<file path="src/rtl/fir_mac_seq.sv">
// ---------------------------------------------------------------------------
// fir_mac_seq
//
// Sequencer and multiply-accumulate stage of a 6-tap FIR filter. It sits
// directly downstream of the tap-select mux. For each accepted sample it
// walks the mux selector I through 1..6 and multiplies the tap X returned
// for each selector value by the matching coefficient. After the sixth
// product it emits one saturated output sample and a one-cycle strobe that
// shifts the external delay line.
//
// Timing of one sample (E0 = edge that samples sample_valid):
//   I = k during (E(k-1), Ek) for k = 1..6
//   y_valid / shift_en high during (E6, E7), back in IDLE after E7
//
// Ports
//   clk          in   1        rising-edge clock
//   rst_n        in   1        synchronous reset, active low
//   sample_valid in   1        new sample present on DATTA (1-cycle strobe)
//   X            in   bits_X   selected tap from the mux (signed)
//   I            out  bits_I   registered mux selector, 0 = idle
//   shift_en     out  1        delay-line shift strobe
//   Y            out  bits_X   filtered output (signed), held between results
//   y_valid      out  1        one-cycle pulse when Y is updated
//   busy         out  1        high whenever the sequencer is not idle
//   overrun      out  1        sticky, sample_valid seen while busy
// ---------------------------------------------------------------------------
module fir_mac_seq #(
    parameter int bits_I   = 3,
    parameter int bits_X   = 16,
    parameter int bits_ACC = 35,
    parameter int FRAC     = 15,
    parameter logic signed [bits_X-1:0] C0 = bits_X'(5461),
    parameter logic signed [bits_X-1:0] C1 = bits_X'(5461),
    parameter logic signed [bits_X-1:0] C2 = bits_X'(5461),
    parameter logic signed [bits_X-1:0] C3 = bits_X'(5461),
    parameter logic signed [bits_X-1:0] C4 = bits_X'(5461),
    parameter logic signed [bits_X-1:0] C5 = bits_X'(5461)
) (
    input  logic              clk,
    input  logic              rst_n,
    input  logic              sample_valid,
    input  logic [bits_X-1:0] X,
    output logic [bits_I-1:0] I,
    output logic              shift_en,
    output logic [bits_X-1:0] Y,
    output logic              y_valid,
    output logic              busy,
    output logic              overrun
);

    localparam logic [1:0] ST_IDLE = 2'd0;
    localparam logic [1:0] ST_MAC  = 2'd1;
    localparam logic [1:0] ST_DONE = 2'd2;

    localparam int PW = 2 * bits_X;

    localparam logic signed [bits_ACC-1:0] YMAX = bits_ACC'((2 ** (bits_X - 1)) - 1);
    localparam logic signed [bits_ACC-1:0] YMIN = -YMAX - bits_ACC'(1);

    logic [1:0]                 state_q, state_d;
    logic [bits_I-1:0]          i_q, i_d;
    logic signed [bits_ACC-1:0] acc_q, acc_d;
    logic [bits_X-1:0]          y_q, y_d;
    logic                       yv_q, yv_d;
    logic                       sh_q, sh_d;
    logic                       ovr_q, ovr_d;

    logic signed [bits_X-1:0]   coef;
    logic signed [PW-1:0]       prod;
    logic signed [bits_ACC-1:0] sum;
    logic signed [bits_ACC-1:0] shifted;
    logic [bits_X-1:0]          ySat;

    // The mux returns the oldest tap first (I=1 -> REG5), so the coefficient
    // order is reversed relative to the selector: I=1 pairs with C5 and I=6
    // pairs with C0, which weights the newest sample on DATTA.
    always_comb begin
        coef = '0;
        case (i_q)
            bits_I'(1): coef = C5;
            bits_I'(2): coef = C4;
            bits_I'(3): coef = C3;
            bits_I'(4): coef = C2;
            bits_I'(5): coef = C1;
            bits_I'(6): coef = C0;
            default:    coef = '0;
        endcase
    end

    // Full-precision signed product, sign-extended into the accumulator.
    // The accumulator is wide enough that six full-scale products cannot
    // overflow, so the only clipping happens once at the output. The
    // arithmetic right shift rounds toward minus infinity.
    always_comb begin
        prod    = PW'($signed(X)) * PW'(coef);
        sum     = acc_q + bits_ACC'(prod);
        shifted = sum >>> FRAC;
        if (shifted > YMAX) begin
            ySat = YMAX[bits_X-1:0];
        end else if (shifted < YMIN) begin
            ySat = YMIN[bits_X-1:0];
        end else begin
            ySat = shifted[bits_X-1:0];
        end
    end

    // Next-state logic for the sequencer. The strobes default low so that
    // y_valid and shift_en are single-cycle pulses on DONE entry. A sample
    // arriving outside IDLE never disturbs the running sequence; it only
    // latches the sticky overrun flag.
    always_comb begin
        state_d = state_q;
        i_d     = i_q;
        acc_d   = acc_q;
        y_d     = y_q;
        yv_d    = 1'b0;
        sh_d    = 1'b0;
        ovr_d   = ovr_q;

        case (state_q)
            ST_IDLE: begin
                if (sample_valid) begin
                    acc_d   = '0;
                    i_d     = bits_I'(1);
                    state_d = ST_MAC;
                end
            end
            ST_MAC: begin
                acc_d = sum;
                if (i_q == bits_I'(6)) begin
                    i_d     = '0;
                    state_d = ST_DONE;
                    y_d     = ySat;
                    yv_d    = 1'b1;
                    sh_d    = 1'b1;
                end else begin
                    i_d = i_q + bits_I'(1);
                end
            end
            ST_DONE: begin
                state_d = ST_IDLE;
            end
            default: begin
                state_d = ST_IDLE;
                i_d     = '0;
            end
        endcase

        if (state_q != ST_IDLE && sample_valid) begin
            ovr_d = 1'b1;
        end
    end

    // State registers. Reset abandons any sample in flight: the strobes are
    // cleared along with the state, so no result or shift is produced for it.
    always_ff @(posedge clk) begin
        if (!rst_n) begin
            state_q <= ST_IDLE;
            i_q     <= '0;
            acc_q   <= '0;
            y_q     <= '0;
            yv_q    <= 1'b0;
            sh_q    <= 1'b0;
            ovr_q   <= 1'b0;
        end else begin
            state_q <= state_d;
            i_q     <= i_d;
            acc_q   <= acc_d;
            y_q     <= y_d;
            yv_q    <= yv_d;
            sh_q    <= sh_d;
            ovr_q   <= ovr_d;
        end
    end

    assign I        = i_q;
    assign Y        = y_q;
    assign y_valid  = yv_q;
    assign shift_en = sh_q;
    assign overrun  = ovr_q;
    assign busy     = (state_q != ST_IDLE);

endmodule
</file>
<file path="config.mk">
export PLATFORM = asap7
export DESIGN_NAME = fir_mac_seq
export DESIGN_NICKNAME = d
export VERILOG_FILES = /design/src/rtl/fir_mac_seq.sv
export SDC_FILE = /design/constraint.sdc
export NUM_CORES = 1
export LEC_CHECK = 0
export BUFFER_PORTS_ARGS = -buffer_cell BUFx4_ASAP7_75t_R
export CAP_MARGIN = 25
export CORE_AREA = 1 1 22.6 14.2
export CORNER = TC
export DETAILED_ROUTE_END_ITERATION = 8
export DIE_AREA = 0 0 23.6 15.2
export HOLD_SLACK_MARGIN = 5.0
export PLACE_DENSITY = 0.69
export SETUP_SLACK_MARGIN = 15.0
export SYNTH_ARGS = -nofsm -noshare
export SYNTH_HDL_FRONTEND = slang
export SYNTH_SLANG_ARGS = --single-unit
export TNS_END_PERCENT = 30
</file>
<file path="constraint.sdc">
# times in ps, capacitances in fF
create_clock -name clk -period 1712 [get_ports clk]
set_clock_uncertainty 10 [all_clocks]
set_input_delay 171.2 -clock clk [delete_from_list [all_inputs] [get_ports clk]]
set_output_delay 171.2 -clock clk [all_outputs]
set_load 10 [all_outputs]
</file>
<file path="asap7_excerpts/config.mk">
# Excerpt of asap7/config.mk
# A value set with ?= is a default, which the design's own settings replace.
export DONT_USE_CELLS          = *x1p*_ASAP7* *xp*_ASAP7*
export DONT_USE_CELLS          += SDF* ICG*
export IO_PLACER_H             ?= M4
export IO_PLACER_V             ?= M5
export MIN_ROUTING_LAYER       ?= M2
export MIN_CLK_ROUTING_LAYER   ?= M4
export MAX_ROUTING_LAYER       ?= M7
</file>
<file path="asap7_excerpts/tech.lef">
# Excerpt of asap7/lef/asap7_tech_1x_201209.lef
LAYER M1
  TYPE ROUTING ;
  DIRECTION VERTICAL ;
  PITCH 0.036 ;
  WIDTH 0.018 ;
END M1
LAYER M2
  TYPE ROUTING ;
  DIRECTION HORIZONTAL ;
  WIDTH 0.018 ;
  PITCH 0.045 0.036 ;
END M2
LAYER M3
  TYPE ROUTING ;
  DIRECTION VERTICAL ;
  PITCH 0.036 ;
  WIDTH 0.018 ;
END M3
LAYER M4
  TYPE ROUTING ;
  DIRECTION HORIZONTAL ;
  PITCH 0.048 ;
  WIDTH 0.024 ;
END M4
LAYER M5
  TYPE ROUTING ;
  DIRECTION VERTICAL ;
  PITCH 0.048 ;
  WIDTH 0.024 ;
END M5
LAYER M6
  TYPE ROUTING ;
  DIRECTION HORIZONTAL ;
  PITCH 0.064 ;
  WIDTH 0.032 ;
END M6
LAYER M7
  TYPE ROUTING ;
  DIRECTION VERTICAL ;
  PITCH 0.064 ;
  WIDTH 0.032 ;
  TYPE ROUTING ;
  DIRECTION VERTICAL ;
END M7
# Excerpt of asap7/lef/asap7sc7p5t_28_R_1x_220121a.lef
SITE asap7sc7p5t
  CLASS CORE ;
  SIZE 0.054 BY 0.270 ;
END asap7sc7p5t
</file>
<file path="asap7_excerpts/setRC.tcl">
# Excerpt of asap7/setRC.tcl
# kohm/um and fF/um, for estimates until the routed wires are extracted.
set_layer_rc -layer M2 -resistance 4.62311E-02 -capacitance 1.84542E-01
set_layer_rc -layer M3 -resistance 3.63251E-02 -capacitance 1.53955E-01
set_layer_rc -layer M4 -resistance 2.03083E-02 -capacitance 1.89434E-01
set_layer_rc -layer M5 -resistance 1.93005E-02 -capacitance 1.71593E-01
set_layer_rc -layer M6 -resistance 1.18619E-02 -capacitance 1.76146E-01
set_layer_rc -layer M7 -resistance 1.25311E-02 -capacitance 1.47030E-01
set_wire_rc -signal -resistance 3.23151E-02 -capacitance 1.73323E-01
set_wire_rc -clock -resistance 5.13971E-02 -capacitance 1.44549E-01
</file>
<file path="asap7_excerpts/cells.lib">
/* Excerpt of the cell library that the flow read, with its values unchanged. It holds, for a
   selection of cell families, the type with the most total area after synthesis (run 1). Some cells
   of the worst setup path after layout (run 1) are included. Delay tables are given for some arcs
   of that path, cut to the rows and columns near its slews and loads. Of an arc's conditions, only
   those that set its delay on the path are kept. Units and nominal conditions, the same in each
   file, are given once. Everything else is left out. */
/* asap7/lib/NLDM/asap7sc7p5t_AO_RVT_TT_nldm_211120.lib.gz */
library (asap7sc7p5t_AO_RVT_TT_nldm_211120) {
  delay_model : table_lookup;
  capacitive_load_unit (1,ff);
  leakage_power_unit : "1pW";
  time_unit : "1ps";
  voltage_unit : "1V";
  nom_temperature : 25;
  nom_voltage : 0.7;
  operating_conditions (PVT_0P7V_25C) {
    process : 1;
    temperature : 25;
    voltage : 0.7;
  }
  lu_table_template (delay_template_7x7_x1) {
    variable_1 : input_net_transition;
    variable_2 : total_output_net_capacitance;
  }
  cell (AO211x2_ASAP7_75t_R) {
    area : 0.23328;
    pin (Y) {
      direction : output;
      function : "(A1 * A2) + (B) + (C)";
      max_capacitance : 92.16;
      timing () {
        related_pin : "C";
        timing_sense : positive_unate;
        timing_type : combinational;
        when : "(A1 * !A2 * !B)";
        cell_fall (delay_template_7x7_x1) {
          index_1 ("10, 20");
          index_2 ("1.44, 2.88, 5.76");
          values ( \
            "23.9031, 27.3672, 33.1034", \
            "26.8414, 30.2974, 36.0272" \
          );
        }
      }
    }
    pin (A1) {
      direction : input;
      capacitance : 0.904652;
      rise_capacitance : 0.889725;
      fall_capacitance : 0.904652;
    }
    pin (A2) {
      direction : input;
      capacitance : 0.85239;
      rise_capacitance : 0.844793;
      fall_capacitance : 0.85239;
    }
    pin (B) {
      direction : input;
      capacitance : 0.820134;
      rise_capacitance : 0.806436;
      fall_capacitance : 0.820134;
    }
    pin (C) {
      direction : input;
      capacitance : 0.859869;
      rise_capacitance : 0.859869;
      fall_capacitance : 0.858046;
    }
  }
}
/* asap7/lib/NLDM/asap7sc7p5t_INVBUF_RVT_TT_nldm_220122.lib.gz */
library (asap7sc7p5t_INVBUF_RVT_TT_nldm_211120) {
  lu_table_template (delay_template_7x7_x1) {
    variable_1 : input_net_transition;
    variable_2 : total_output_net_capacitance;
  }
  cell (INVx1_ASAP7_75t_R) {
    area : 0.04374;
    pin (Y) {
      direction : output;
      function : "!A";
      max_capacitance : 46.08;
      timing () {
        related_pin : "A";
        timing_sense : negative_unate;
        timing_type : combinational;
        cell_rise (delay_template_7x7_x1) {
          index_1 ("20, 40, 80");
          index_2 ("0.72, 1.44, 2.88, 5.76");
          values ( \
            "11.5932, 15.2686, 21.1646, 32.4575", \
            "15.6899, 20.6986, 28.2361, 39.9619", \
            "21.0838, 28.1233, 38.7407, 54.3196" \
          );
        }
      }
    }
    pin (A) {
      direction : input;
      capacitance : 0.619928;
      rise_capacitance : 0.619928;
      fall_capacitance : 0.619647;
    }
  }
}
/* asap7/lib/NLDM/asap7sc7p5t_OA_RVT_TT_nldm_211120.lib.gz */
library (asap7sc7p5t_OA_RVT_TT_nldm_211120) {
  lu_table_template (delay_template_7x7_x1) {
    variable_1 : input_net_transition;
    variable_2 : total_output_net_capacitance;
  }
  cell (OA211x2_ASAP7_75t_R) {
    area : 0.11664;
    pin (Y) {
      direction : output;
      function : "(A1 * B * C) + (A2 * B * C)";
      max_capacitance : 92.16;
      timing () {
        related_pin : "B";
        timing_sense : positive_unate;
        timing_type : combinational;
        when : "(A1 * A2 * C)";
        cell_fall (delay_template_7x7_x1) {
          index_1 ("10, 20");
          index_2 ("1.44, 2.88, 5.76");
          values ( \
            "36.8354, 40.8781, 47.2683", \
            "40.1358, 44.159, 50.5925" \
          );
        }
      }
    }
    pin (A1) {
      direction : input;
      capacitance : 0.488092;
      rise_capacitance : 0.483123;
      fall_capacitance : 0.488092;
    }
    pin (A2) {
      direction : input;
      capacitance : 0.516908;
      rise_capacitance : 0.516651;
      fall_capacitance : 0.516908;
    }
    pin (B) {
      direction : input;
      capacitance : 0.393812;
      rise_capacitance : 0.393812;
      fall_capacitance : 0.387549;
    }
    pin (C) {
      direction : input;
      capacitance : 0.404454;
      rise_capacitance : 0.404454;
      fall_capacitance : 0.395856;
    }
  }
}
/* asap7/lib/NLDM/asap7sc7p5t_SEQ_RVT_TT_nldm_220123.lib */
library (asap7sc7p5t_SEQ_RVT_TT_nldm_220123) {
  cell (DFFHQNx1_ASAP7_75t_R) {
    area : 0.2916;
    leakage_power () {
      value : 229.737;
    }
    pin (QN) {
      direction : output;
      function : "IQN";
      max_capacitance : 46.08;
    }
    pin (CLK) {
      direction : input;
      capacitance : 0.474736;
      rise_capacitance : 0.474467;
      fall_capacitance : 0.474736;
    }
    pin (D) {
      direction : input;
      capacitance : 0.558822;
      rise_capacitance : 0.558822;
      fall_capacitance : 0.555706;
    }
    ff (IQN,IQNN) {
      clocked_on : "CLK";
      next_state : "!D";
    }
  }
}
/* asap7/lib/NLDM/asap7sc7p5t_SIMPLE_RVT_TT_nldm_211120.lib.gz */
library (asap7sc7p5t_SIMPLE_RVT_TT_nldm_211120) {
  lu_table_template (delay_template_7x7_x1) {
    variable_1 : input_net_transition;
    variable_2 : total_output_net_capacitance;
  }
  cell (FAx1_ASAP7_75t_R) {
    area : 0.20412;
    leakage_power () {
      value : 212.189;
    }
    pin (CON) {
      direction : output;
      function : "(!A * !B) + (!A * !CI) + (!B * !CI)";
      max_capacitance : 46.08;
      timing () {
        related_pin : "B";
        timing_sense : negative_unate;
        timing_type : combinational;
        when : "(!A * CI)";
        cell_rise (delay_template_7x7_x1) {
          index_1 ("20, 40");
          index_2 ("1.44, 2.88, 5.76");
          values ( \
            "31.0582, 42.4856, 65.0766", \
            "37.3889, 48.8179, 71.462" \
          );
        }
      }
    }
    pin (SN) {
      direction : output;
      function : "(A * B * !CI) + (A * !B * CI) + (!A * B * CI) + (!A * !B * !CI)";
      max_capacitance : 46.08;
    }
    pin (A) {
      direction : input;
      capacitance : 1.82696;
      rise_capacitance : 1.82329;
      fall_capacitance : 1.82696;
    }
    pin (B) {
      direction : input;
      capacitance : 1.99671;
      rise_capacitance : 1.99586;
      fall_capacitance : 1.99671;
    }
    pin (CI) {
      direction : input;
      capacitance : 1.49446;
      rise_capacitance : 1.4923;
      fall_capacitance : 1.49446;
    }
  }
  cell (OR2x2_ASAP7_75t_R) {
    area : 0.08748;
    pin (Y) {
      direction : output;
      function : "(A) + (B)";
      max_capacitance : 92.16;
      timing () {
        related_pin : "A";
        timing_sense : positive_unate;
        timing_type : combinational;
        cell_fall (delay_template_7x7_x1) {
          index_1 ("20, 40, 80");
          index_2 ("1.44, 2.88");
          values ( \
            "27.2694, 30.695", \
            "31.9169, 35.3714", \
            "38.7276, 42.3863" \
          );
        }
      }
    }
    pin (A) {
      direction : input;
      capacitance : 0.506717;
      rise_capacitance : 0.495458;
      fall_capacitance : 0.506717;
    }
    pin (B) {
      direction : input;
      capacitance : 0.520764;
      rise_capacitance : 0.520764;
      fall_capacitance : 0.519559;
    }
  }
  cell (XNOR2x2_ASAP7_75t_R) {
    area : 0.16038;
    leakage_power () {
      value : 236.537;
    }
    pin (Y) {
      direction : output;
      function : "(A * B) + (!A * !B)";
      max_capacitance : 92.16;
    }
    pin (A) {
      direction : input;
      capacitance : 0.972655;
      rise_capacitance : 0.968393;
      fall_capacitance : 0.972655;
    }
    pin (B) {
      direction : input;
      capacitance : 0.940348;
      rise_capacitance : 0.940348;
      fall_capacitance : 0.83577;
    }
  }
}
</file>
==> Cells and area after synthesis (run 1), for the excerpt's cell types <==
{ "synth_cell_usage": {"columns": ["cell_type", "n", "area_um2"], "rows": [
  ["FAx1", 114, 23.270],
  ["DFFHQNx1", 58, 16.913],
  ["XNOR2x2", 77, 12.349],
  ["INVx1", 197, 8.617],
  ["OR2x2", 30, 2.624],
  ["OA211x2", 7, 0.816],
  ["AO211x2", 3, 0.700],
  ["other types (30)", 689, 73.090],
  ["total", 1175, 138.379]
]} }

==> Cell delays on the worst setup path of the routed design (run 1) <==
Extracted parasitics: loads include the wires, and delays are computed at the effective capacitance, not at the whole load.
{ "layout_launch": {"path_kind": "register to register", "launch_clk_at_ps": 55.3} }
{ "layout_arcs": {"columns": ["cell_type", "arc", "edges", "input_wire_delay_ps", "input_transition_ps", "output_load_fF", "cell_delay_ps", "t_out_ps"], "rows": [
  ["DFFHQNx1", "CLK to QN", "rise to rise", 0.0, 15.5, 8.52, 87.6, 142.9],
  ["OR3x1", "C to Y", "rise to rise", 0.3, 86.9, 16.41, 87.5, 230.7],
  ["AND2x2", "B to Y", "rise to rise", 11.0, 162.0, 40.95, 118.7, 360.4],
  ["AND3x1", "C to Y", "rise to rise", 17.0, 207.2, 3.62, 56.4, 433.8],
  ["INVx1", "A to Y", "rise to fall", 0.2, 40.6, 2.93, 24.8, 458.8],
  ["FAx1", "B to CON", "fall to rise", 0.3, 28.9, 2.13, 39.3, 498.4],
  ["FAx1", "CON to SN", "rise to fall", 0.0, 60.3, 1.64, 28.2, 526.5],
  ["FAx1", "CI to SN", "fall to fall", 0.1, 53.8, 0.77, 51.7, 578.3],
  ["INVx1", "A to Y", "fall to rise", 0.1, 34.8, 1.55, 19.8, 598.2],
  ["FAx1", "CI to SN", "rise to fall", 0.1, 22.8, 0.83, 43.7, 642.0],
  ["INVx1", "A to Y", "fall to rise", 0.1, 29.7, 2.14, 21.0, 663.1],
  ["FAx1", "B to SN", "rise to rise", 0.2, 26.3, 0.79, 41.0, 704.3],
  ["[... 3 more ...]", null, null, null, null, null, null, null],
  ["OR2x2", "A to Y", "fall to fall", 0.2, 75.7, 1.20, 37.4, 846.1],
  ["MAJx2", "C to Y", "fall to fall", 0.2, 11.9, 2.16, 30.9, 877.1],
  ["MAJx2", "C to Y", "fall to fall", 0.5, 17.5, 1.03, 29.8, 907.4],
  ["MAJx2", "C to Y", "fall to fall", 0.1, 14.8, 2.54, 32.7, 940.2],
  ["OA21x2", "A2 to Y", "fall to fall", 0.2, 19.9, 0.87, 26.8, 967.3],
  ["OA21x2", "A2 to Y", "fall to fall", 0.1, 9.4, 3.58, 29.7, 997.1],
  ["AND3x1", "C to Y", "fall to fall", 0.3, 19.0, 0.55, 19.5, 1016.8],
  ["OA211x2", "C to Y", "fall to fall", 0.0, 7.3, 0.93, 36.3, 1053.2],
  ["AO211x2", "C to Y", "fall to fall", 0.1, 13.6, 2.16, 26.5, 1079.8],
  ["OA211x2", "B to Y", "fall to fall", 0.4, 13.7, 0.63, 35.8, 1115.9],
  ["AO21x1", "A2 to Y", "fall to fall", 0.0, 12.7, 9.04, 48.7, 1164.6],
  ["AO32x1", "B2 to Y", "fall to fall", 1.6, 69.2, 0.60, 47.1, 1213.3]
]} }
{ "layout_capture": {"arrival_ps": 1213.4, "t_required_ps": 1751.3, "slack_ps": 538.0} }

==> run metrics, run 1 <==
status complete, no violations; fin crit share 0.686; WL/cell 2.44 microns; count leader, synth INVx1; Max Clock Freq 852 MHz; sequential area share after synthesis 0.122; IO Pins 42; Req. time, crit path 1751 ps; syn nets 1,308; die width 23.6 microns; combinational power share 0.798; H-tree Lvls 3; ANT nets after route 0; routability cong. 0.634; Worst Setup Start Kind flip-flop; Max-cap violations 0; most area-consuming cells after synthesis FAx1, DFFHQNx1, XNOR2x2; vias post-DR 9,829; core area 279 sq um; Worst-Margin Slew 207 ps; Switch Pwr 0.277 mW; Root Buffer BUFx8; Total Routing Usage GR 0.105; internal power around 0.29 mW; Seq cells post-synth 58; CP Capture Type flip-flop; HP Class reg -> reg; CTS buffer count 9; Post-CTS Hold Fix Bufs 0; most frequent cells after synthesis INVx1, FAx1, AND2x2; top_reg_cell synth DFFHQNx1; PwrDens ~4000 nW/um^2; initial drt markers 299; DRC viols 0; Num Clock Sinks 58; Relative slew margins 0.352; DP Area approximately 140 sq um; DR vias/cell 7.76; area leader, netlist FAx1; Peak VDD IR between 0.0015 and 0.002 V; die height 15.2 microns; LEAKAGE 125 nW; CTS max path bufs 2; setup TNS 0 ps; postcts setup bufs 0; hpwl dp 2480 microns; Clock power frac 0.095; crit path time final 1174 ps; flop-to-flop setup slack 538 ps; clock-pin slew on the worst setup and hold paths about 15 ps; Warnings, synthesis 1; endpoints failing hold 0; cells after synthesis between 1k and 1.5k; post-synth top area share 0.168; Starting Density 0.496; pin count of the biggest net entering global routing 57; total global routing overflow 0; Clk Latency, worst-skew pair around 56 ps; Netlist cell types 37; layout cell share with drive strength beyond 1 0.391; ant diodes 0; drt first pass iters 4; port buffer count 41; Min-Delay Path Depth 2; row count 48; Net Sw Frac 0.488; Final setup viols 0; CTS tree done; Worst Path Max Fanout 48; worst reg2reg path depth 24; fin area 143 sq um; Post-synth ARST share 0; Sequential Power Share 0.107; Post-Syn Area 138 sq um; die area 359 sq um; Post-Syn Area per Cell ~0.12 sq um; Final Max Tran Viols 0; vias in the first global route 8,810; RSZ-0062 raised after global routing false; global-route wire length before repair 4800 microns; Crit path arrival time around 1200 ps; WL final 3090 microns; synth-to-layout area growth 3.66%; kind of critical path reg -> reg; Final #Nets 1,298; post_cts resized 0
path summary, 6_finish.rpt:
| check | from | endpoint |
|---|---|---|
| worst max-delay path | I[1]$_SDFFE_PN0P_ | Y[3]$_SDFFE_PN0P_ |
| worst min-delay path | Y[15]$_SDFFE_PN0P_ | Y[15]$_SDFFE_PN0P_ |
| worst max register to register | I[1]$_SDFFE_PN0P_ | Y[3]$_SDFFE_PN0P_ |
| worst min register to register | Y[15]$_SDFFE_PN0P_ | Y[15]$_SDFFE_PN0P_ |
cell usage in the layout, fill, tap and decap left out, types with 4 or more instances in the layout:
cell type,instances
AND2x2,108
AND3x1,67
AND4x1,7
AO21x1,34
AO32x1,28
AOI211x1,12
AOI21x1,17
BUFx4,41
BUFx8,9
DFFHQNx1,58
FAx1,114
INVx1,197
MAJx2,42
NAND2x1,88
NAND3x1,4
NOR2x1,28
OA211x2,7
OA21x2,53
OAI21x1,4
OAI22x1,16
OR2x2,30
OR3x1,22
XNOR2x1,10
XNOR2x2,77
XOR2x2,70
registers in the layout (all words and copies together), names as in the netlist:
register  flops
Y            16
overrun       1
acc_q        35
shift_en      1
I             3
state_q       2
cells by family (layout without fill, tap and decap cells):
group | after synthesis | in the layout | synth area share
simple gates | 363 | 363 | 0.235
buf+inv | 261 | 256 | 0.100
compound gates | 180 | 180 | 0.151
xor+xnor | 157 | 157 | 0.183
fa+ha+maj | 156 | 156 | 0.208
flops | 58 | 58 | 0.122
metrics by stage:
stage / instances / hold slack, ps / total power, mW / worst slack, ps / util
after floorplan: 1175 / 57.8 / 0.461 / 713 / -
final: 1266 / 61.0 / 0.567 / 538 / 0.514
after global routing: 1266 / 65.6 / 0.588 / 499 / 0.514
after detailed placement: 1250 / 62.0 / 0.509 / 540 / 0.502
after CTS: 1266 / 62.7 / 0.565 / 558 / 0.514
after global placement: 1250 / 62.6 / 0.508 / 553 / 0.502
layout make-up:
type | instances | area [sq um]
Timing Repair Buffer | 43 | 4.36
Clock buffer | 14 | 2.93
Inverter | 197 | 8.62
Multi-Input combinational cell | 856 | 108
Tap cell | 96 | 2.80
Clock inverter | 2 | 0.219
Sequential cell | 58 | 16.9
Fill cell | 1460 | 136
power groups by stage:
stage | Clock (mW) | Combinational, mW | Sequential [mW]
3_3_place_gp | 0 | 0.446 | 0.0620
2_1_floorplan | 0 | 0.402 | 0.0594
5_1_grt | 0.0554 | 0.472 | 0.0612
6_report | 0.0537 | 0.453 | 0.0608
3_5_place_dp | 0 | 0.447 | 0.0620
4_1_cts | 0.0542 | 0.450 | 0.0606
critical path: stages (launching register included):
cell and delay, ps:
DFFHQNx1 88, OR3x1 88, AND2x2 119, AND3x1 56
INVx1 25, FAx1 67, FAx1 52, INVx1 20
FAx1 44, INVx1 21, FAx1 41, INVx1 18
FAx1 86, OR2x2 37, MAJx2 31, MAJx2 30
MAJx2 33, OA21x2 27, OA21x2 30, AND3x1 20
OA211x2 36, AO211x2 27, OA211x2 36, AO21x1 49
AO32x1 47
per-layer routing:
| metal | wire length, microns | vias up | track usage |
|---|---|---|---|
| M3 | 1200 | 753 | 0.163 |
| M4 | 475 | 37 | 0.0361 |
| M6 | 0 | 0 | 0 |
| M5 | 24 | 0 | 0.0105 |
| M7 | 0 | - | 0 |
| M1 | - | 3447 | - |
| M2 | 1380 | 5592 | 0.308 |
Power figures use the tool's default switching activity.
==> inputs of run 2 (changes only) <==
==> constraint.sdc (replaced) <==
# times in ps, capacitances in fF
create_clock -name clk -period 1220 [get_ports clk]
set_clock_uncertainty 10 [all_clocks]
set_input_delay 122 -clock clk [delete_from_list [all_inputs] [get_ports clk]]
set_output_delay 122 -clock clk [all_outputs]
set_load 10 [all_outputs]
==> run metrics, run 2 (synthesis results as in run 1) <==
postcts setup bufs 0 (unchanged); crit path time final 1104 ps (was 1174 ps); LEAKAGE 126 nW (was 125 nW); setup TNS 0 ps (unchanged); Max-cap violations 0 (unchanged); kind of critical path reg -> reg (unchanged); die area 359 sq um (unchanged); combinational power share 0.799 (was 0.798); Final #Nets 1,302 (was 1,298); HP Class reg -> reg (unchanged); PwrDens 5540 nW/um^2 (was 3960 nW/um^2); Post-CTS Hold Fix Bufs 0 (unchanged); drt first pass iters 4 (unchanged); most frequent cells in the layout INVx1, FAx1, AND2x2, NAND2x1, XNOR2x2 (unchanged); CTS max path bufs 2 (unchanged); end of the worst register-to-register path Y[11]$_SDFFE_PN0P_ (was Y[3]$_SDFFE_PN0P_); die height 15.2 microns (unchanged); ANT nets after route 0 (unchanged); Crit path arrival time 1143 ps (was 1213 ps); vias in the first global route 8,623 (was 8,810); clock-pin slew on the worst setup and hold paths 15 ps (about the same); H-tree Lvls 3 (unchanged); Root Buffer BUFx8 (unchanged); layout cell share with drive strength beyond 1 0.394 (was 0.391); WL/cell 2.41 microns (was 2.44 microns); CP Capture Point Y[11]$_SDFFE_PN0P_ (was Y[3]$_SDFFE_PN0P_); internal power 0.409 mW (was 0.291 mW); Net Sw Frac 0.486 (was 0.488); WL final 3060 microns (was 3090 microns); DR vias/cell 7.78 (was 7.76); Largest Register acc_q (unchanged); routability cong. 0.619 (was 0.634); Starting Density 0.496 (unchanged); initial drt markers 244 (was 299); ant diodes 0 (unchanged); Sequential Power Share 0.107 (about the same); global-route wire length before repair 4790 microns (was 4800 microns); Worst Path Max Fanout 32 (was 48); row count 48 (unchanged); Worst R2R Start I[1]$_SDFFE_PN0P_ (unchanged); die width 23.6 microns (unchanged); CTS buffer count 9 (unchanged); commonest non-fill, non-tap cell in the layout INVx1 (unchanged); Worst Setup Start Kind flip-flop (unchanged); Fillers 1,444 (was 1,460); Worst-Margin Slew 190 ps (was 207 ps); pre-CTS WS 135 ps (was 540 ps); Final WS setup 116 ps (was 538 ps); hpwl dp 2510 microns (was 2480 microns); fin area 144 sq um (was 143 sq um); status complete, no violations (unchanged); pin count of the biggest net entering global routing 57 (unchanged); RSZ-0062 raised after global routing false (unchanged); IO Pins 42 (unchanged); CP Capture Type flip-flop (unchanged); total global routing overflow 0 (unchanged); synth-to-layout area growth 3.91% (was 3.66%); Req. time, crit path 1259 ps (was 1751 ps); DP Area 141 sq um (was 140 sq um); Hold Startpoint Y[15]$_SDFFE_PN0P_ (unchanged); Min-Delay Path Depth 2 (unchanged); core area 279 sq um (unchanged); port buffer count 41 (unchanged); Peak VDD IR 0.00232 V (was 0.00175 V); Final setup viols 0 (unchanged); crit path launch I[1]$_SDFFE_PN0P_ (unchanged); Max Clock Freq 906 MHz (was 852 MHz); CTS tree done (unchanged); fin crit share 0.905 (was 0.686); number of flip-flops in the largest register 35 (unchanged); Clk Latency, worst-skew pair 55 ps (was 56 ps); endpoints failing hold 0 (unchanged); Relative slew margins 0.405 (was 0.352); Final Max Tran Viols 0 (unchanged); Clock power frac 0.094 (was 0.095); worst reg2reg path depth 24 (unchanged); Num Clock Sinks 58 (unchanged); Total Routing Usage GR 0.106 (was 0.105); vias post-DR 9,878 (was 9,829); Switch Pwr 0.387 mW (was 0.277 mW); DRC viols 0 (unchanged); post_cts resized 0 (unchanged); flop-to-flop setup slack 116 ps (was 538 ps)
## run 2: critical path, stage by stage, from the launching register on
cell and delay [ps]:
DFFHQNx1 84, NAND3x2 67, AND2x2 59, BUFx3 61, NAND2x1 30, XNOR2x2 37
FAx1 42, INVx1 22, FAx1 44, INVx1 22, FAx1 43, INVx1 22
FAx1 132, XOR2x2 64, INVx1 15, OR3x1 38, NOR2x1 18, AND2x2 25
INVx1 8, AO21x1 29, OA211x2 40, AO211x2 27, OA211x2 36, AO21x1 51
AO32x1 49
## run 2: how the worst min path moves through the flow
stage                              end  slack, ps
floorplan           Y[15]$_SDFFE_PN0P_         58
global placement    Y[15]$_SDFFE_PN0P_         60
detailed placement  Y[15]$_SDFFE_PN0P_         60
CTS                 Y[15]$_SDFFE_PN0P_         61
global route        Y[15]$_SDFFE_PN0P_         63
finish              Y[15]$_SDFFE_PN0P_         60
## run 2: layout make-up
| class | instances | area [sq um] | share of cell area |
|---|---|---|---|
| multi-input combinational | 856 | 108 | 0.748 |
| timing repair buffer | 47 | 4.71 | 0.0328 |
| sequential | 58 | 16.9 | 0.118 |
| clock inverter | 2 | 0.219 | 0.00152 |
| inverter | 197 | 8.62 | 0.0599 |
| clock buffer | 14 | 2.93 | 0.0204 |
| tap | 96 | 2.80 | 0.0195 |
## run 2: power groups by stage
stage               sequential, mW  clock, mW  combinational, mW
detailed placement          0.0871          0              0.629
CTS                         0.0852     0.0753              0.632
global placement            0.0870          0              0.628
global route                0.0859     0.0769              0.663
floorplan                   0.0833          0              0.564
finish                      0.0852     0.0748              0.636
## run 2: per-stage QoR
stage / hold slack, ps / util / cells / power, mW
finish: 60.4 / 0.515 / 1270 / 0.796
floorplan: 57.8 / - / 1175 / 0.647
CTS: 60.8 / 0.515 / 1270 / 0.793
global route: 63.4 / 0.515 / 1270 / 0.826
global placement: 60.1 / 0.504 / 1254 / 0.715
detailed placement: 60.5 / 0.504 / 1254 / 0.716
## run 2: metal layers
layer  GRT usage  wire, microns  vias to the layer above
M5        0.0114             29                        0
M6             0              0                        0
M7             0              0                        -
M2         0.304           1360                     5625
M1             -              -                     3453
M4        0.0444            493                       42
M3         0.162           1180                      758
==> inputs of run 3 (changes only) <==
--- a/config.mk
+++ b/config.mk
@@ -5,15 +5,17 @@
 export SDC_FILE = /design/constraint.sdc
 export NUM_CORES = 1
 export LEC_CHECK = 0
+export ABC_AREA = 1
 export BUFFER_PORTS_ARGS = -buffer_cell BUFx4_ASAP7_75t_R
 export CAP_MARGIN = 25
-export CORE_AREA = 1 1 22.6 14.2
+export CORE_AREA = 1 1 22.5 14.2
 export CORNER = TC
 export DETAILED_ROUTE_END_ITERATION = 8
-export DIE_AREA = 0 0 23.6 15.2
+export DIE_AREA = 0 0 23.5 15.2
 export HOLD_SLACK_MARGIN = 5.0
-export PLACE_DENSITY = 0.69
+export PLACE_DENSITY = 0.68
 export SETUP_SLACK_MARGIN = 15.0
+export SLEW_MARGIN = 20
 export SYNTH_ARGS = -nofsm -noshare
 export SYNTH_HDL_FRONTEND = slang
 export SYNTH_SLANG_ARGS = --single-unit
==> run metrics, run 3 <==
Post-synth ARST share 0 (unchanged); drt first pass iters 4 (unchanged); row count 48 (unchanged); Sequential cell area 16.9 sq um (unchanged); initial drt markers 197 (was 244); LEAKAGE 126 nW (about the same); Worst-Margin Slew 231 ps (was 190 ps); number of flip-flops in the largest register 35 (unchanged); routability cong. 0.622 (was 0.619); DRC viols 0 (unchanged); CTS max path bufs 2 (unchanged); worst reg2reg path depth 26 (was 24); Warnings, synthesis 1 (unchanged); crit path time final 1051 ps (was 1104 ps); Final Power 0.917 mW (was 0.796 mW); fraction of the mapped netlist area in simple logic gates 0.228 (was 0.235); Final setup viols 0 (unchanged); Relative slew margins 0.279 (was 0.405); post-synth top area share 0.170 (was 0.168); syn nets 1,357 (was 1,308); share of the core filled with cells 0.522 (was 0.515); die width 23.5 microns (was 23.6 microns); Post-Syn Area per Cell 0.112 sq um (was 0.118 sq um); Crit path arrival time 1084 ps (was 1143 ps); Worst R2R Start I[0]$_SDFFE_PN0P_ (was I[1]$_SDFFE_PN0P_); Largest Register acc_q (unchanged); Worst Path Max Fanout 18 (was 32); setup TNS 0 ps (unchanged); DR vias/cell 7.34 (was 7.78); M2 Routed Length 1430 microns (was 1360 microns); PwrDens 6330 nW/um^2 (was 5540 nW/um^2); total global routing overflow 0 (unchanged); CTS tree done (unchanged); HP Class reg -> reg (unchanged); fin crit share 0.862 (was 0.905); layout cell share with drive strength beyond 1 0.273 (was 0.394); M4 WL 525 microns (was 493 microns); cell mode on critical path FAx1 (was INVx1); area leader, netlist FAx1 (unchanged); CTS buffer count 9 (unchanged); crit path launch I[0]$_SDFFE_PN0P_ (was I[1]$_SDFFE_PN0P_); Root Buffer BUFx8 (unchanged); status complete, no violations (unchanged); postcts setup bufs 0 (unchanged); cells after synthesis 1,224 (was 1,175); Final Max Tran Viols 0 (unchanged); largest family of logic cells by synthesized area simple AND/OR/NAND/NOR gates (unchanged); XOR/XNOR Fraction of Synth Area 0.161 (was 0.183); port buffer count 41 (unchanged); post-synthesis adder-cell area fraction 0.171 (was 0.208); flop-to-flop setup slack 169 ps (was 116 ps); H-tree Lvls 3 (unchanged); hpwl dp 2640 microns (was 2510 microns); Critical Path Slowest Stage Cell DFFHQNx1 (was FAx1); Buf/Inv on CP 6 (unchanged); most frequent cells in the layout INVx1, AND2x2, XOR2x2, FAx1, AO21x1 (was INVx1, FAx1, AND2x2, NAND2x1, XNOR2x2); most area-consuming cells after synthesis FAx1, XOR2x2, DFFHQNx1 (was FAx1, DFFHQNx1, XNOR2x2); Netlist cell types 35 (was 37); Max Clock Freq 951 MHz (was 906 MHz); Post-CTS Hold Fix Bufs 0 (unchanged); die area 357 sq um (was 359 sq um); synth-to-layout area growth 5.99% (was 3.91%); die height 15.2 microns (unchanged); Multi-input gate area 106 sq um (was 108 sq um); Worst Setup Start Kind flip-flop (unchanged); Fillers 1,447 (was 1,444); endpoints failing hold 0 (unchanged); sequential area share after synthesis 0.124 (was 0.122); WP depth 26 (was 24); compound-cell area share of the yosys netlist 0.212 (was 0.151); ant diodes 0 (unchanged); global-route wire length before repair 4810 microns (was 4790 microns); vias in the first global route 8,844 (was 8,623); WL final 3130 microns (was 3060 microns); Post-Syn Area 137 sq um (was 138 sq um); post_cts resized 0 (unchanged); CP Capture Point Y[6]$_SDFFE_PN0P_ (was Y[11]$_SDFFE_PN0P_); Seq cells post-synth 58 (unchanged); Peak VDD IR 0.00238 V (was 0.00232 V); vias post-DR 9,942 (was 9,878); kind of critical path reg -> reg (unchanged); top_reg_cell synth DFFHQNx1 (unchanged); CP Capture Type flip-flop (unchanged); IO Pins 42 (unchanged); Max-cap violations 0 (unchanged); count leader, synth INVx1 (unchanged); Clk Latency, worst-skew pair 56 ps (was 55 ps); ANT nets after route 0 (unchanged); Starting Density 0.492 (was 0.496); most frequent cells after synthesis INVx1, AND2x2, FAx1, XOR2x2, AO21x1 (was INVx1, FAx1, AND2x2); core area 278 sq um (was 279 sq um); commonest non-fill, non-tap cell in the layout INVx1 (unchanged); Num Clock Sinks 58 (unchanged); Largest stage delay, worst path 84 ps (was 132 ps); Top delay family on crit path adder cells (unchanged); Total Routing Usage GR 0.108 (was 0.106); Req. time, crit path 1253 ps (was 1259 ps); end of the worst register-to-register path Y[6]$_SDFFE_PN0P_ (was Y[11]$_SDFFE_PN0P_); RSZ-0062 raised after global routing false (unchanged); WL/cell 2.31 microns (was 2.41 microns); clock-pin slew on the worst setup and hold paths 15 ps (about the same); pin count of the biggest net entering global routing 35 (was 57); M3 wire length 1150 microns (was 1180 microns); Final #Nets 1,386 (was 1,302)
==> run 3: worst min-delay path by stage <==
stage,start,endpoint,slack [ps],cells past startpoint
6_report,acc_q[0]$_SDFFE_PN0P_,acc_q[0]$_SDFFE_PN0P_,51,1
5_1_grt,acc_q[0]$_SDFFE_PN0P_,acc_q[0]$_SDFFE_PN0P_,54,1
4_1_cts,acc_q[0]$_SDFFE_PN0P_,acc_q[0]$_SDFFE_PN0P_,52,1
3_5_place_dp,acc_q[0]$_SDFFE_PN0P_,acc_q[0]$_SDFFE_PN0P_,52,1
3_3_place_gp,acc_q[0]$_SDFFE_PN0P_,acc_q[0]$_SDFFE_PN0P_,52,1
2_1_floorplan,acc_q[0]$_SDFFE_PN0P_,acc_q[0]$_SDFFE_PN0P_,49,1
==> run 3: area by class of cell <==
| type | count | area share |
|---|---|---|
| Clock buffer | 15 | 0.0204 |
| Multi-Input combinational cell | 869 | 0.728 |
| Tap cell | 96 | 0.0193 |
| Sequential cell | 58 | 0.117 |
| Timing Repair Buffer | 46 | 0.0327 |
| Inverter | 269 | 0.0821 |
| Clock inverter | 1 | 0.000503 |
==> run 3: cell families (layout without fill, tap and decap cells) <==
logic type | count (synthesis) | after routing
xor+xnor | 137 | 137
flops | 58 | 58
simple gates | 343 | 343
compound gates | 274 | 274
buf+inv | 297 | 331
fa+ha+maj | 115 | 115
==> run 3: layer usage <==
layer	track usage	vias up	share of wire
M3	0.158	729	0.37
M4	0.0466	34	0.17
M6	0	0	0
M1	-	3572	-
M2	0.317	5607	0.46
M7	0	-	0
M5	0.0121	0	0.0077
==> run 3: through the flow <==
stage	std cells	hold slack, ps	area (sq um)	setup slack [ps]
finish	1354	51.4	145	169
global route	1354	53.7	145	116
floorplan	1224	49.0	137	280
CTS	1353	52.2	145	161
detailed placement	1337	52.0	142	167
global placement	1337	51.8	142	184
==> run 3: report_power, final <==
group | internal (mW) | switching, mW
Sequential | 0.0704 | 0.00792
Clock | 0.0488 | 0.0249
Combinational | 0.331 | 0.434
Total | 0.450 | 0.467
